[src/rtl/uart_tx_fifo.sv]
// Buffered 8N1 UART transmitter: a byte FIFO feeds a start/data/stop serialiser
// running at DIV system clocks per bit. All outputs are registered.
module uart_tx_fifo #(
    parameter int sysclk_frequency = 1330,  // units of 10 kHz
    parameter int baud             = 115200,
    parameter int fifo_log2        = 4
) (
    input  logic       clk,
    input  logic       reset_in,
    input  logic [7:0] d,
    input  logic       wr,
    output logic       full,
    output logic       empty,
    output logic       busy,
    output logic       overflow,
    output logic       txd
);

    // DIV must come out at 2 or more for the bit timing to be meaningful.
    localparam int DIV    = (sysclk_frequency * 10000) / baud;
    localparam int DEPTH  = 1 << fifo_log2;
    localparam int BAUD_W = $clog2(DIV);

    typedef logic [fifo_log2-1:0] ptr_t;
    typedef logic [fifo_log2:0]   count_t;
    typedef logic [BAUD_W-1:0]    baud_t;
    typedef enum logic [1:0] {S_IDLE, S_START, S_DATA, S_STOP} state_t;

    localparam count_t COUNT_FULL = count_t'(DEPTH);
    localparam baud_t  BAUD_LAST  = baud_t'(DIV - 1);

    state_t     state_q, state_d;
    baud_t      baud_cnt_q, baud_cnt_d;
    logic [2:0] bit_idx_q, bit_idx_d;
    logic [7:0] shift_q, shift_d;
    ptr_t       rd_ptr_q, rd_ptr_d;
    ptr_t       wr_ptr_q, wr_ptr_d;
    count_t     count_q, count_d;
    logic       overflow_q, overflow_d;
    logic       txd_q, txd_d;
    logic       full_q, full_d;
    logic       empty_q, empty_d;
    logic       busy_q, busy_d;
    logic       pop, push, bit_end;
    logic [7:0] mem_q [DEPTH];

    assign bit_end = (baud_cnt_q == BAUD_LAST);

    // State register.
    always_ff @(posedge clk or negedge reset_in) begin
        if (!reset_in) begin
            state_q    <= S_IDLE;
            baud_cnt_q <= '0;
            bit_idx_q  <= '0;
            shift_q    <= '0;
            rd_ptr_q   <= '0;
            wr_ptr_q   <= '0;
            count_q    <= '0;
            overflow_q <= 1'b0;
            txd_q      <= 1'b1;
            full_q     <= 1'b0;
            empty_q    <= 1'b1;
            busy_q     <= 1'b0;
        end else begin
            // NOTE: non-blocking here so every flop samples the pre-edge values.
            state_q    <= state_d;
            baud_cnt_q <= baud_cnt_d;
            bit_idx_q  <= bit_idx_d;
            shift_q    <= shift_d;
            rd_ptr_q   <= rd_ptr_d;
            wr_ptr_q   <= wr_ptr_d;
            count_q    <= count_d;
            overflow_q <= overflow_d;
            txd_q      <= txd_d;
            full_q     <= full_d;
            empty_q    <= empty_d;
            busy_q     <= busy_d;
        end
    end

    // NOTE: storage is not reset; a reset empties the FIFO by clearing pointers and count.
    always_ff @(posedge clk) begin
        if (push) mem_q[wr_ptr_q] <= d;
    end

    // Next-state logic: serialiser FSM plus FIFO bookkeeping.
    always_comb begin
        // NOTE: every variable gets a default first, so no path can infer a latch.
        state_d    = state_q;
        baud_cnt_d = baud_cnt_q;
        bit_idx_d  = bit_idx_q;
        shift_d    = shift_q;
        pop        = 1'b0;
        case (state_q)
            S_IDLE: begin
                if (count_q != '0) begin
                    pop        = 1'b1;
                    shift_d    = mem_q[rd_ptr_q];
                    baud_cnt_d = '0;
                    state_d    = S_START;
                end
            end
            S_START: begin
                if (bit_end) begin
                    baud_cnt_d = '0;
                    bit_idx_d  = '0;
                    state_d    = S_DATA;
                end else begin
                    baud_cnt_d = baud_cnt_q + baud_t'(1);
                end
            end
            S_DATA: begin
                if (bit_end) begin
                    baud_cnt_d = '0;
                    shift_d    = {1'b0, shift_q[7:1]};
                    bit_idx_d  = bit_idx_q + 3'd1;
                    if (bit_idx_q == 3'd7) state_d = S_STOP;
                end else begin
                    baud_cnt_d = baud_cnt_q + baud_t'(1);
                end
            end
            S_STOP: begin
                if (bit_end) begin
                    baud_cnt_d = '0;
                    // Chain straight into the next start bit when more data waits.
                    if (count_q != '0) begin
                        pop     = 1'b1;
                        shift_d = mem_q[rd_ptr_q];
                        state_d = S_START;
                    end else begin
                        state_d = S_IDLE;
                    end
                end else begin
                    baud_cnt_d = baud_cnt_q + baud_t'(1);
                end
            end
            default: state_d = S_IDLE;
        endcase

        push       = wr && ((count_q != COUNT_FULL) || pop);
        overflow_d = overflow_q | (wr & ~push);
        rd_ptr_d   = pop  ? rd_ptr_q + ptr_t'(1) : rd_ptr_q;
        wr_ptr_d   = push ? wr_ptr_q + ptr_t'(1) : wr_ptr_q;
        case ({push, pop})
            2'b10:   count_d = count_q + count_t'(1);
            2'b01:   count_d = count_q - count_t'(1);
            default: count_d = count_q;
        endcase
    end

    // Output logic, computed from next-state values so the registers show this cycle's result.
    always_comb begin
        case (state_d)
            S_START: txd_d = 1'b0;
            S_DATA:  txd_d = shift_d[0];
            default: txd_d = 1'b1;
        endcase
        full_d  = (count_d == COUNT_FULL);
        empty_d = (count_d == '0);
        busy_d  = (state_d != S_IDLE) || (count_d != '0);
    end

    assign txd      = txd_q;
    assign full     = full_q;
    assign empty    = empty_q;
    assign busy     = busy_q;
    assign overflow = overflow_q;

endmodule
[config.mk]
export PLATFORM = ihp-sg13g2
export DESIGN_NAME = uart_tx_fifo
export DESIGN_NICKNAME = d
export VERILOG_FILES = /design/src/rtl/uart_tx_fifo.sv
export SDC_FILE = /design/constraint.sdc
export NUM_CORES = 1
export LEC_CHECK = 0
export BUFFER_PORTS_ARGS = -buffer_cell sg13g2_buf_2
export CORE_MARGIN = 20
export CORE_UTILIZATION = 51
export CTS_CLUSTER_DIAMETER = 60
export DETAILED_ROUTE_END_ITERATION = 8
export GPL_TIMING_DRIVEN = 0
export PLACE_DENSITY_LB_ADDON = 0.12
export SYNTH_ARGS = -nofsm -noshare
export SYNTH_HDL_FRONTEND = slang
export SYNTH_SLANG_ARGS = --single-unit
[constraint.sdc]
create_clock -name clk -period 1.8 [get_ports clk]
set_input_delay 0 -clock clk [delete_from_list [all_inputs] [get_ports clk]]
set_output_delay 0 -clock clk [all_outputs]
set_load 0.05 [all_outputs]
==> summary.txt, run 1 <==
STA
  • Final setup slack of the worst path: 99.4 ps
  • Count of endpoints failing hold in the final timing report: 0
  • Period utilization: 94.5%
  • Number of max-slew violations in the final report: 0
  • Number of max-fanout violations in the final report: 1
  • Worst clock skew: 8.22 ps
  • Fin crit period: roughly 1700 ps
  • Worst rel slew slack: between 80 and 90%
  • Slew at the pin with the worst max-slew slack: between 300 and 400 ps
  • FMAX: around 590 MHz
  • Worst hold slack: 240 ps
  • Number of failing setup endpoints in the final timing report: 0

Critical path
  • Type of element capturing the critical path: flip-flop
  • Kind of start point of the critical path: flip-flop
  • Reg2Reg Setup Slack: 100 ps
  • Maximum fanout encountered on the critical timing path: 8
  • Data arrival at the endpoint of the critical path: roughly 2000 ps
  • Critical path type: flip-flop to flip-flop
  • Required arrival time at the worst endpoint: 2050 ps

Finish
  • Fill count: 1314
  • Area taken by multi-input logic gates: 0.00603 mm²
  • Diodes inserted: 0
  • Commonest non-fill, non-tap cell in the layout: dfrbpq_1
  • Fraction of final layout cells with drive strength greater than 1: 12.0%
  • Register area: 0.00813 mm²
  • Signed area change from the synthesized netlist to the final layout: 20.5%
  • Number of nets in the final layout: 891
  • Finished Core Util: 63.4%
  • Most used cells in the layout excluding fill and tap cells: 166 x dfrbpq_1, 147 x mux2_1, 128 x tiehi

Die
  • Die area: 0.0446 mm²
  • Num ports: 16
  • Well Taps: 0
  • Die Span X: 211 µm
  • Cell Rows: 44
  • Die outline height: 211 µm
  • Area of the core: 0.0284 mm²
  • Initial Utilization: 52.6%

Synth
  • Count of unique library cells instantiated by Yosys: 35
  • Largest area contributor in the netlist: dfrbpq_1
  • Cell Area, Synth: 0.0149 mm²
  • Synthesized netlist cell count: 645
  • Number of flip-flops and latches in the synthesized netlist: 166
  • Syn. warnings: 1
  • Average size of a mapped cell: 23.2 µm²
  • Proportion of synthesized chip area in sequential cells: 54.4%
  • Post-synth top area share: 54.4%
  • Area contributors post-synth: dfrbpq_1 54%, mux2_1 18%, mux4_1 7.9%

Drt
  • Routed length per instance: 31.1 µm
  • Remaining number of nets flagged by the antenna check after routing: 0
  • Violation count after the first detailed-routing iteration: 253
  • DRT Pass-1 Iters: 4
  • Via count: 5530
  • Number of remaining DRC errors: 0
  • Overall routed net length: 27.5 mm
  • Vias/cell: 6.26

Clocking
  • Maximum level of the CTS H-tree: 5
  • Number of buffers created by CTS: 49
  • CTS tree: done
  • Maximum root-to-sink buffer count: 3
  • Register clock-pin slew on the reported worst setup and hold paths: 30 ps
  • Clock latency of the later-clocked register in the worst-skew pair: 370 ps
  • Root Driver: buf_8
  • TritonCTS Sinks: 166

Placement
  • Final HPWL from detailed placement: 19.3 mm
  • Post-placement worst setup slack: -340 ps
  • Final weighted congestion in routability-driven placement: 0.461
  • Port-buffer cells: 7

GRT
  • Vias in the first global route: 5858
  • Remaining global-route overflow: 0
  • GRT Util Overall: under 10%
  • Wire length of the first global-routing pass: 42.4 mm
  • Antenna violations before repair: 0
  • Pin count of the biggest net entering global routing: 17

Power and ir drop
  • Overall power: 13.7 mW
  • Power per cell area: 763 mW/mm²
  • Leak Pwr: between 700 and 800 nW
  • Peak VDD IR: 0.00897 V

Run status
  • Run status: finished with violations
  • Failing checks: fanout limit

Min path
  • Worst min path class: input port to flip-flop

Flow run
  • Number of maximum-capacitance constraint violations: 0
[synthesized netlist by cell type]
| library cell | instances |
|---|---|
| a21o_1 | 5 |
| a21oi_1 | 13 |
| a21oi_2 | 1 |
| a221oi_1 | 6 |
| a22oi_1 | 5 |
| and2_1 | 9 |
| and3_1 | 4 |
| and4_1 | 3 |
| buf_1 | 40 |
| buf_2 | 15 |
| buf_4 | 13 |
| buf_8 | 3 |
| dfrbpq_1 | 166 |
| inv_1 | 16 |
| mux2_1 | 147 |
| mux4_1 | 31 |
| nand2_1 | 28 |
| nand2_2 | 1 |
| nand2b_1 | 12 |
| nand2b_2 | 2 |
| nand3_1 | 26 |
| nand3b_1 | 1 |
| nand4_1 | 12 |
| nor2_1 | 12 |
| nor2b_1 | 1 |
| nor3_1 | 9 |
| nor4_1 | 3 |
| nor4_2 | 7 |
| o21ai_1 | 31 |
| or2_1 | 4 |
| or3_1 | 1 |
| or4_1 | 3 |
| tiehi | 1 |
| xnor2_1 | 11 |
| xor2_1 | 3 |
[sequential cells by signal, summed over array words and instances, names as in the netlist, 2 cells and up]
register,flops
baud_cnt_q,7
bit_idx_q,3
count_q,5
mem_q,128
rd_ptr_q,4
shift_q,8
state_q,2
wr_ptr_q,4
[final timing paths]
check                                 from           end  depth (start not counted)
min in group asynchronous         reset_in  bit_idx_q[0]                          3
worst max register to register  count_q[0]  mem_q[13][4]                         12
worst max-delay path            count_q[0]  mem_q[13][4]                         12
worst min-delay path                    wr      overflow                          4
worst min register to register    overflow      overflow                          1
max in group asynchronous         reset_in   wr_ptr_q[1]                          5
[repair_timing]
action,4_1_cts,5_1_grt
setup buffers,1,0
gates resized for setup,14,6
pin swaps,0,2
hold buffers,10,0
gates cloned,0,0
endpoints found under the hold margin,61,0
endpoints found under the setup margin,80,73
[cell type report]
| type | instances | area share [%] |
|---|---|---|
| inverters | 16 | 0.484 |
| tie cells | 128 | 5.16 |
| repair buffers | 57 | 3.13 |
| clock buffers | 49 | 8.35 |
| clock inverters | 6 | 0.181 |
| flip-flops and latches | 166 | 45.2 |
| plain buffers | 71 | 4.03 |
| multi-input cells | 391 | 33.5 |
[routing by layer]
layer	vias up	GRT usage [%]	wire (µm)
Metal5	-	0	5
Metal2	2557	20.5	14200
Metal1	2838	-	-
Metal3	133	13.2	12100
Metal4	2	0.714	1200
[cells by family after synthesis]
group           count (synthesis)  synth area share (%)
compound gates                 61                  4.14
xor+xnor                       14                  1.36
buf+inv                        87                  5.17
flops                         166                  54.4
mux                           178                  25.7
other cells                     1                0.0486
simple gates                  138                  9.12
[stage by stage]
stage | cells | TNS, ps | cell area (µm²)
after floorplan | 772 | 0 | 15900
after global placement | 779 | 0 | 15900
after detailed placement | 818 | -9730 | 16200
after CTS | 884 | 0 | 18000
after global routing | 884 | -142 | 18000
final | 884 | 0 | 18000
[power by group]
| group | switching [mW] | internal, mW |
|---|---|---|
| clock network | 1.22 | 2.64 |
| registers | 0.487 | 7.02 |
| logic | 0.935 | 1.43 |
[worst max-delay path: stages, from the launching register on]
cell and delay [ps]:
dfrbpq_1 170, buf_4 90, buf_4 110, or4_1 110, buf_4 100, buf_4 110, o21ai_1 90, a21oi_2 120
buf_8 100, buf_4 110, nand4_1 180, buf_8 160, mux2_1 140
Note: power is estimated with default switching activity, not from simulation.
==> run 2, diff against run 1 <==
Settings changed: SETUP_SLACK_MARGIN set to 0.4.
==> run 2 against run 1 <==
The flow still finishes with violations (fanout limit); sequential cell count unchanged; critical path depth unchanged; worst setup slack better by 100 ps; maximum frequency up 6.5%; register-to-register slack better by 100 ps; first-iteration DRC count up 23%; wire length up 4.1%; cell area up 5.1%; clock power about the same.
==> summary.txt, run 2 (synthesis results as in run 1) <==
Drt
  • Via count: 5733 (+3.7%)
  • Number of remaining DRC errors: 0 (unchanged)
  • Highest signal layer in the routed design: Metal5
  • DRT Pass-1 Iters: 4 (unchanged)
  • Total Metal3 wirelength after detailed routing: 12.5 mm (+2.9%)
  • Wire length on Metal4: 1.13 mm (-6.1%)
  • Violation count after the first detailed-routing iteration: 310 (+23%)
  • Metal2 WL: 15.0 mm (+5.9%)
  • Vias/cell: 6.25 (about the same)
  • Routed length per instance: 31.2 µm (+0.37%)
  • Overall routed net length: 28.6 mm (+4.1%)
  • Remaining number of nets flagged by the antenna check after routing: 0 (unchanged)

Finish
  • Final Instance Area: 0.0189 mm² (+5.1%)
  • Fraction of final layout cells with drive strength greater than 1: 15.7% (+3.7 points)
  • Max FFs per register: 128 (unchanged)
  • Signed area change from the synthesized netlist to the final layout: 26.7%
  • Number of nets in the final layout: 924 (+3.7%)
  • Register ranked first by flip-flop count: mem_q
  • Filler-free cell count of the finished design: 917 (+3.7%)
  • Commonest non-fill, non-tap cell in the layout: dfrbpq_1
  • Finished Core Util: 66.6% (+3.3 points)
  • Most used cells in the layout excluding fill and tap cells: 165 x dfrbpq_1, 147 x mux2_1, 128 x tiehi
  • Largest registers in the final layout: mem_q (128), shift_q (8), baud_cnt_q (7)
  • Diodes inserted: 0 (unchanged)

STA
  • Number of max-fanout violations in the final report: 1 (unchanged)
  • Setup repair after global routing missed its margin: yes
  • Number of max-slew violations in the final report: 0 (unchanged)
  • Worst rel slew slack: 85.5% (-0.44 points)
  • Number of failing setup endpoints in the final timing report: 0 (unchanged)
  • Fin crit period: 1600 ps (-104 ps)
  • Period utilization: 88.7% (-5.8 points)
  • Slew at the pin with the worst max-slew slack: 364 ps (+11.2 ps)
  • Worst clock skew: 6.68 ps (-1.53 ps)
  • Count of endpoints failing hold in the final timing report: 0 (unchanged)
  • FMAX: 626 MHz (+6.5%)

Critical path
  • Maximum fanout encountered on the critical timing path: 8 (unchanged)
  • Critical path type: flip-flop to flip-flop
  • Required arrival time at the worst endpoint: 2050 ps (about the same)
  • Data arrival at the endpoint of the critical path: 1840 ps (-110 ps)
  • Type of element capturing the critical path: flip-flop
  • Kind of start point of the critical path: flip-flop

Clocking
  • Maximum level of the CTS H-tree: 5 (unchanged)
  • Register clock-pin slew on the reported worst setup and hold paths: 30 ps (about the same)
  • CTS tree: done
  • Number of buffers created by CTS: 49 (unchanged)
  • Root Driver: buf_8
  • Maximum root-to-sink buffer count: 3 (unchanged)
  • Clock latency of the later-clocked register in the worst-skew pair: 370 ps (about the same)
  • TritonCTS Sinks: 166 (unchanged)

Placement
  • Final HPWL from detailed placement: 19.3 mm (unchanged)
  • Cell total after placement: 818 (unchanged)
  • Cell area reported after detailed placement: 0.0162 mm² (unchanged)
  • Final weighted congestion in routability-driven placement: 0.461 (unchanged)
  • Port-buffer cells: 7 (unchanged)

Die
  • Die outline height: 211 µm (unchanged)
  • Well Taps: 0 (unchanged)
  • Die area: 0.0446 mm² (unchanged)
  • Area of the core: 0.0284 mm² (unchanged)
  • Initial Utilization: 52.6% (unchanged)
  • Cell Rows: 44 (unchanged)
  • Num ports: 16 (unchanged)
  • Die Span X: 211 µm (unchanged)

Power and ir drop
  • Power per cell area: 738 mW/mm² (-3.2%)
  • Peak VDD IR: 0.00956 V (+6.5%)
  • Overall power: 14.0 mW (+1.7%)
  • Leak Pwr: 758 nW (-3.8%)

Run status
  • Failing checks: fanout limit
  • Run status: finished with violations

GRT
  • Antenna violations before repair: 0 (unchanged)
  • Remaining global-route overflow: 0 (unchanged)
  • Vias in the first global route: 6005 (+2.5%)
  • GRT Util Overall: 8.64% (+0.28 points)
  • Wire length of the first global-routing pass: 43.7 mm (+3.1%)
  • Pin count of the biggest net entering global routing: 17 (unchanged)

Min path
  • Worst min path class: input port to flip-flop

Flow run
  • Number of maximum-capacitance constraint violations: 0 (unchanged)
[run 2: changes by cell type in the layout (fill, tap and decap cells not counted), moves of 2 or more]
cell	delta
buf_16	+7
nor2_1	-4
nand2_2	+4
nor3_2	+2
nand2_1	-4
nor2_2	+4
buf_4	-12
buf_1	+10
a21oi_1	-3
a21oi_2	+3
buf_8	+27
nor3_1	-2
[run 2: cell type report]
type	instances	area [µm²]
tie cells	128	929
clock inverters	6	32.7
plain buffers	71	963
inverters	16	87.1
repair buffers	90	1190
flip-flops and latches	166	8130
fillers	1229	9490
multi-input cells	391	6100
clock buffers	49	1500
[run 2: what timing repair did]
action | CTS | global route
endpoints found under the hold margin | 61 | 0
hold buffers | 10 | 0
pin swaps | 15 | 14
resized for setup | 96 | 18
cloned | 0 | 0
setup buffers | 21 | 13
endpoints found under the setup margin | 153 | 161
[run 2: path summary, 6_finish.rpt]
kind | startpoint | to | slack (ps) | depth (start not counted)
max in group asynchronous | reset_in | wr_ptr_q[0] | 920 | 5
hold / removal | wr | overflow | 230 | 4
min in group asynchronous | reset_in | bit_idx_q[0] | 380 | 3
setup reg to reg | count_q[0] | mem_q[8][5] | 200 | 12
setup / recovery | count_q[0] | mem_q[8][5] | 200 | 12
hold reg to reg | overflow | overflow | 280 | 1
[run 2: worst max-delay path: stages, from the launching register on]
cell and delay (ps):
dfrbpq_2 190, buf_8 70, buf_8 60, or4_1 110
buf_8 100, buf_16 60, o21ai_1 70, buf_1 90
a21o_1 130, buf_8 90, nor4_2 170, buf_8 160
mux2_1 180
[run 2: power breakdown]
part	total (mW)	internal, mW	switching (mW)
sequential	7.51	7.02	0.491
combinational	2.59	1.59	1.00
clock	3.87	2.64	1.22
total	14.0	11.3	2.71
[run 2: through the flow]
stage	TNS, ps	setup slack [ps]	hold WS, ps
after CTS	0	244	217
after floorplan	0	427	97.0
after detailed placement	-9730	-340	230
after global routing	0	136	237
after global placement	0	162	229
final	0	203	228
[run 2: layer usage]
metal | up-vias | global-route usage (%)
Metal5 | - | 0
Metal3 | 147 | 13.4
Metal2 | 2670 | 21.4
Metal1 | 2912 | -
Metal4 | 4 | 0.714
==> run 3, diff against run 2 <==
Settings changed: CORE_MARGIN 20 to 25.
Clock period 1.8 ns to 1.47 ns, I/O delays scaled along.
==> run 3 against run 2 <==
The run ends with fanout limit, setup timing unresolved; non-clock buffer count increased by 17; total power up 22%; die area increased by 9.7%; combinational power up 23%; first-iteration DRC count rose by 8.4%; sequential power grew 22%; critical path depth shrank 1; cell count up 1.9%; maximum frequency rose by 3.7%; register-to-register slack worse by 270 ps; clock power increased by 22%; via count is 0.54% lower; critical path type unchanged; largest cell class unchanged; largest power group unchanged.
==> summary.txt, run 3 (synthesis results as in run 1) <==
Min path
  • Worst min path class: input port to asynchronous set/reset pin

Drt
  • Remaining number of nets flagged by the antenna check after routing: 0 (unchanged)
  • Via count: 5702 (-0.54%)
  • Wire length on Metal4: 1.13 mm (unchanged)
  • Routed length per instance: 30.5 µm (-2.2%)
  • DRT Pass-1 Iters: 4 (unchanged)
  • Vias/cell: 6.10 (-2.4%)
  • Number of remaining DRC errors: 0 (unchanged)
  • Metal2 WL: 15.2 mm (+1.4%)
  • Total Metal3 wirelength after detailed routing: 12.2 mm (-2.6%)
  • Overall routed net length: 28.5 mm (-0.42%)
  • Violation count after the first detailed-routing iteration: 336 (+8.4%)

GRT
  • Remaining global-route overflow: 0 (unchanged)
  • Pin count of the biggest net entering global routing: 17 (unchanged)
  • Wire length of the first global-routing pass: 42.6 mm (-2.6%)
  • Vias in the first global route: 5953 (-0.87%)
  • Antenna violations before repair: 0 (unchanged)
  • GRT Util Overall: 7.71% (-0.93 points)

Finish
  • Largest registers in the final layout: mem_q (128), shift_q (8), baud_cnt_q (7)
  • Fill count: 1218 (-0.90%)
  • Final Instance Area: 0.0192 mm² (+1.6%)
  • Most used cells in the layout excluding fill and tap cells: 163 x dfrbpq_1, 147 x mux2_1, 128 x tiehi
  • Area taken by multi-input logic gates: 0.00612 mm² (+0.45%)
  • Register area: 0.00814 mm² (about the same)
  • Signed area change from the synthesized netlist to the final layout: 28.7%
  • Max FFs per register: 128 (unchanged)
  • Register ranked first by flip-flop count: mem_q
  • Diodes inserted: 0 (unchanged)
  • Fraction of final layout cells with drive strength greater than 1: 17.9% (+2.2 points)
  • Number of nets in the final layout: 941 (+1.8%)
  • Finished Core Util: 67.9% (+1.3 points)
  • Commonest non-fill, non-tap cell in the layout: dfrbpq_1
  • Filler-free cell count of the finished design: 934 (+1.9%)

Critical path
  • Maximum cell stage delay along the critical path: 190 ps (about the same)
  • Number of gates on the worst path with buffers counted: 11 (-1)
  • Worst Reg-to-Reg Cells: 11 (-1)
  • Required arrival time at the worst endpoint: 1710 ps (-340 ps)
  • Timing startpoint of the critical path: count_q[2]
  • Most repeated library cell on the critical path: buf_8
  • Reg2Reg Setup Slack: -70 ps (-270 ps)
  • Sequence of cells on the critical path: buf_8 -> or4_1 -> buf_8 -> buf_16 -> o21ai_1 -> buf_1 -> a21o_1 -> buf_8 -> nor4_2 -> buf_8 -> mux2_1
  • Count of buffering cells on the critical path with inverters included: 6 (-1)
  • Launching point of the worst reg2reg path: count_q[2]
  • Type of element capturing the critical path: flip-flop
  • Data arrival at the endpoint of the critical path: 1780 ps (-60 ps)
  • Capture instance of the worst register-to-register path: mem_q[4][4]
  • Slowest stage cell, crit path: dfrbpq_1
  • Maximum fanout encountered on the critical timing path: 8 (unchanged)
  • Setup crit end: mem_q[4][4]
  • Critical path type: flip-flop to flip-flop
  • Top Family by Delay on Critical Path: buffers and inverters
  • Kind of start point of the critical path: flip-flop

Die
  • Initial Utilization: 52.7% (+0.15 points)
  • Num ports: 16 (unchanged)
  • Area of the core: 0.0283 mm² (-0.28%)
  • Die outline height: 221 µm (+4.7%)
  • Die Span X: 221 µm (+4.7%)
  • Well Taps: 0 (unchanged)
  • Cell Rows: 44 (unchanged)
  • Die area: 0.0489 mm² (+9.7%)

Power and ir drop
  • Overall power: 17.1 mW (+22%)
  • Leak Pwr: 737 nW (-2.9%)
  • Peak VDD IR: 0.0180 V (+88%)
  • Power per cell area: 889 mW/mm² (+21%)

Clocking
  • TritonCTS Sinks: 166 (unchanged)
  • CTS tree: done
  • Maximum level of the CTS H-tree: 5 (unchanged)
  • Root Driver: buf_8
  • Maximum root-to-sink buffer count: 3 (unchanged)
  • Register clock-pin slew on the reported worst setup and hold paths: 30 ps (about the same)
  • Number of buffers created by CTS: 49 (unchanged)
  • Clock latency of the later-clocked register in the worst-skew pair: 370 ps (about the same)

STA
  • Period utilization: 105% (+16 points)
  • Worst clock skew: 7.80 ps (+1.12 ps)
  • Final setup slack of the worst path: -70.6 ps (-274 ps)
  • Number of max-fanout violations in the final report: 1 (unchanged)
  • Setup repair after global routing missed its margin: yes
  • Worst hold slack: 157 ps (-71.4 ps)
  • Number of failing setup endpoints in the final timing report: 112 (+112)
  • Worst rel slew slack: 86.9% (+1.4 points)
  • Number of max-slew violations in the final report: 0 (unchanged)
  • Count of endpoints failing hold in the final timing report: 0 (unchanged)
  • Slew at the pin with the worst max-slew slack: 329 ps (-35.0 ps)
  • Fin crit period: 1540 ps (-56.5 ps)
  • FMAX: 649 MHz (+3.7%)

Placement
  • Cell total after placement: 818 (unchanged)
  • Final HPWL from detailed placement: 19.1 mm (-1.2%)
  • Final weighted congestion in routability-driven placement: 0.473 (+2.5%)
  • Port-buffer cells: 7 (unchanged)
  • Cell area reported after detailed placement: 0.0163 mm² (+0.57%)

Flow run
  • Number of maximum-capacitance constraint violations: 0 (unchanged)

Run status
  • Run status: finished with violations
  • Failing checks: fanout limit, setup timing
==> run 3: changes by cell type in the layout (fill, tap and decap cells not counted), sizes merged <==
cell | previous run | this run
buf | 200 | 218
dlygate4sd3 | 10 | 9
==> run 3: how the worst min path moves through the flow <==
stage / cells after the start / slack, ps / start / end
CTS: 3 / 140 / reset_in / state_q[0]
detailed placement: 3 / 240 / wr / overflow
global route: 3 / 170 / reset_in / state_q[0]
floorplan: 0 / 100 / reset_in / baud_cnt_q[0]
finish: 3 / 160 / reset_in / baud_cnt_q[6]
global placement: 3 / 240 / wr / overflow
==> run 3: layout make-up <==
| type | instances | area share (%) |
|---|---|---|
| clock inverter | 6 | 0.170 |
| timing repair buffer | 107 | 7.25 |
| multi-input combinational | 391 | 31.8 |
| clock buffer | 49 | 7.82 |
| inverter | 16 | 0.462 |
| tie | 128 | 4.83 |
| sequential | 166 | 42.3 |
| buffer | 71 | 5.35 |
==> run 3: where the power goes <==
group          internal (mW)  total, mW  switching [mW]
sequential              8.59       9.19           0.595
combinational           1.97       3.19            1.21
clock                   3.24       4.73            1.50
==> run 3: metal layers <==
layer / up-vias / global-route usage [%] / part of all wire [%]
Metal5: - / 0 / 0.039
Metal1: 2942 / - / -
Metal2: 2592 / 19.3 / 53
Metal4: 3 / 0.217 / 3.9
Metal3: 165 / 12.1 / 43
==> run 3: worst min-delay path, cell delays in order <==
cell and delay, ps:
buf_2 50, buf_1 160, buf_1 190
==> run 3: repair_timing <==
action	4_1_cts	5_1_grt
resized for setup	79	48
endpoints found under the setup margin	166	166
hold endpoints to repair	54	0
pin swaps	11	27
setup buffers	22	30
hold buffers	9	0
==> run 3: through the flow <==
step	TNS [ps]	worst slack [ps]
after floorplan	0	109
after global placement	-1480	-59.9
after detailed placement	-25930	-650
after CTS	-1920	-42.9
after global routing	-16020	-168
final	-4060	-70.6
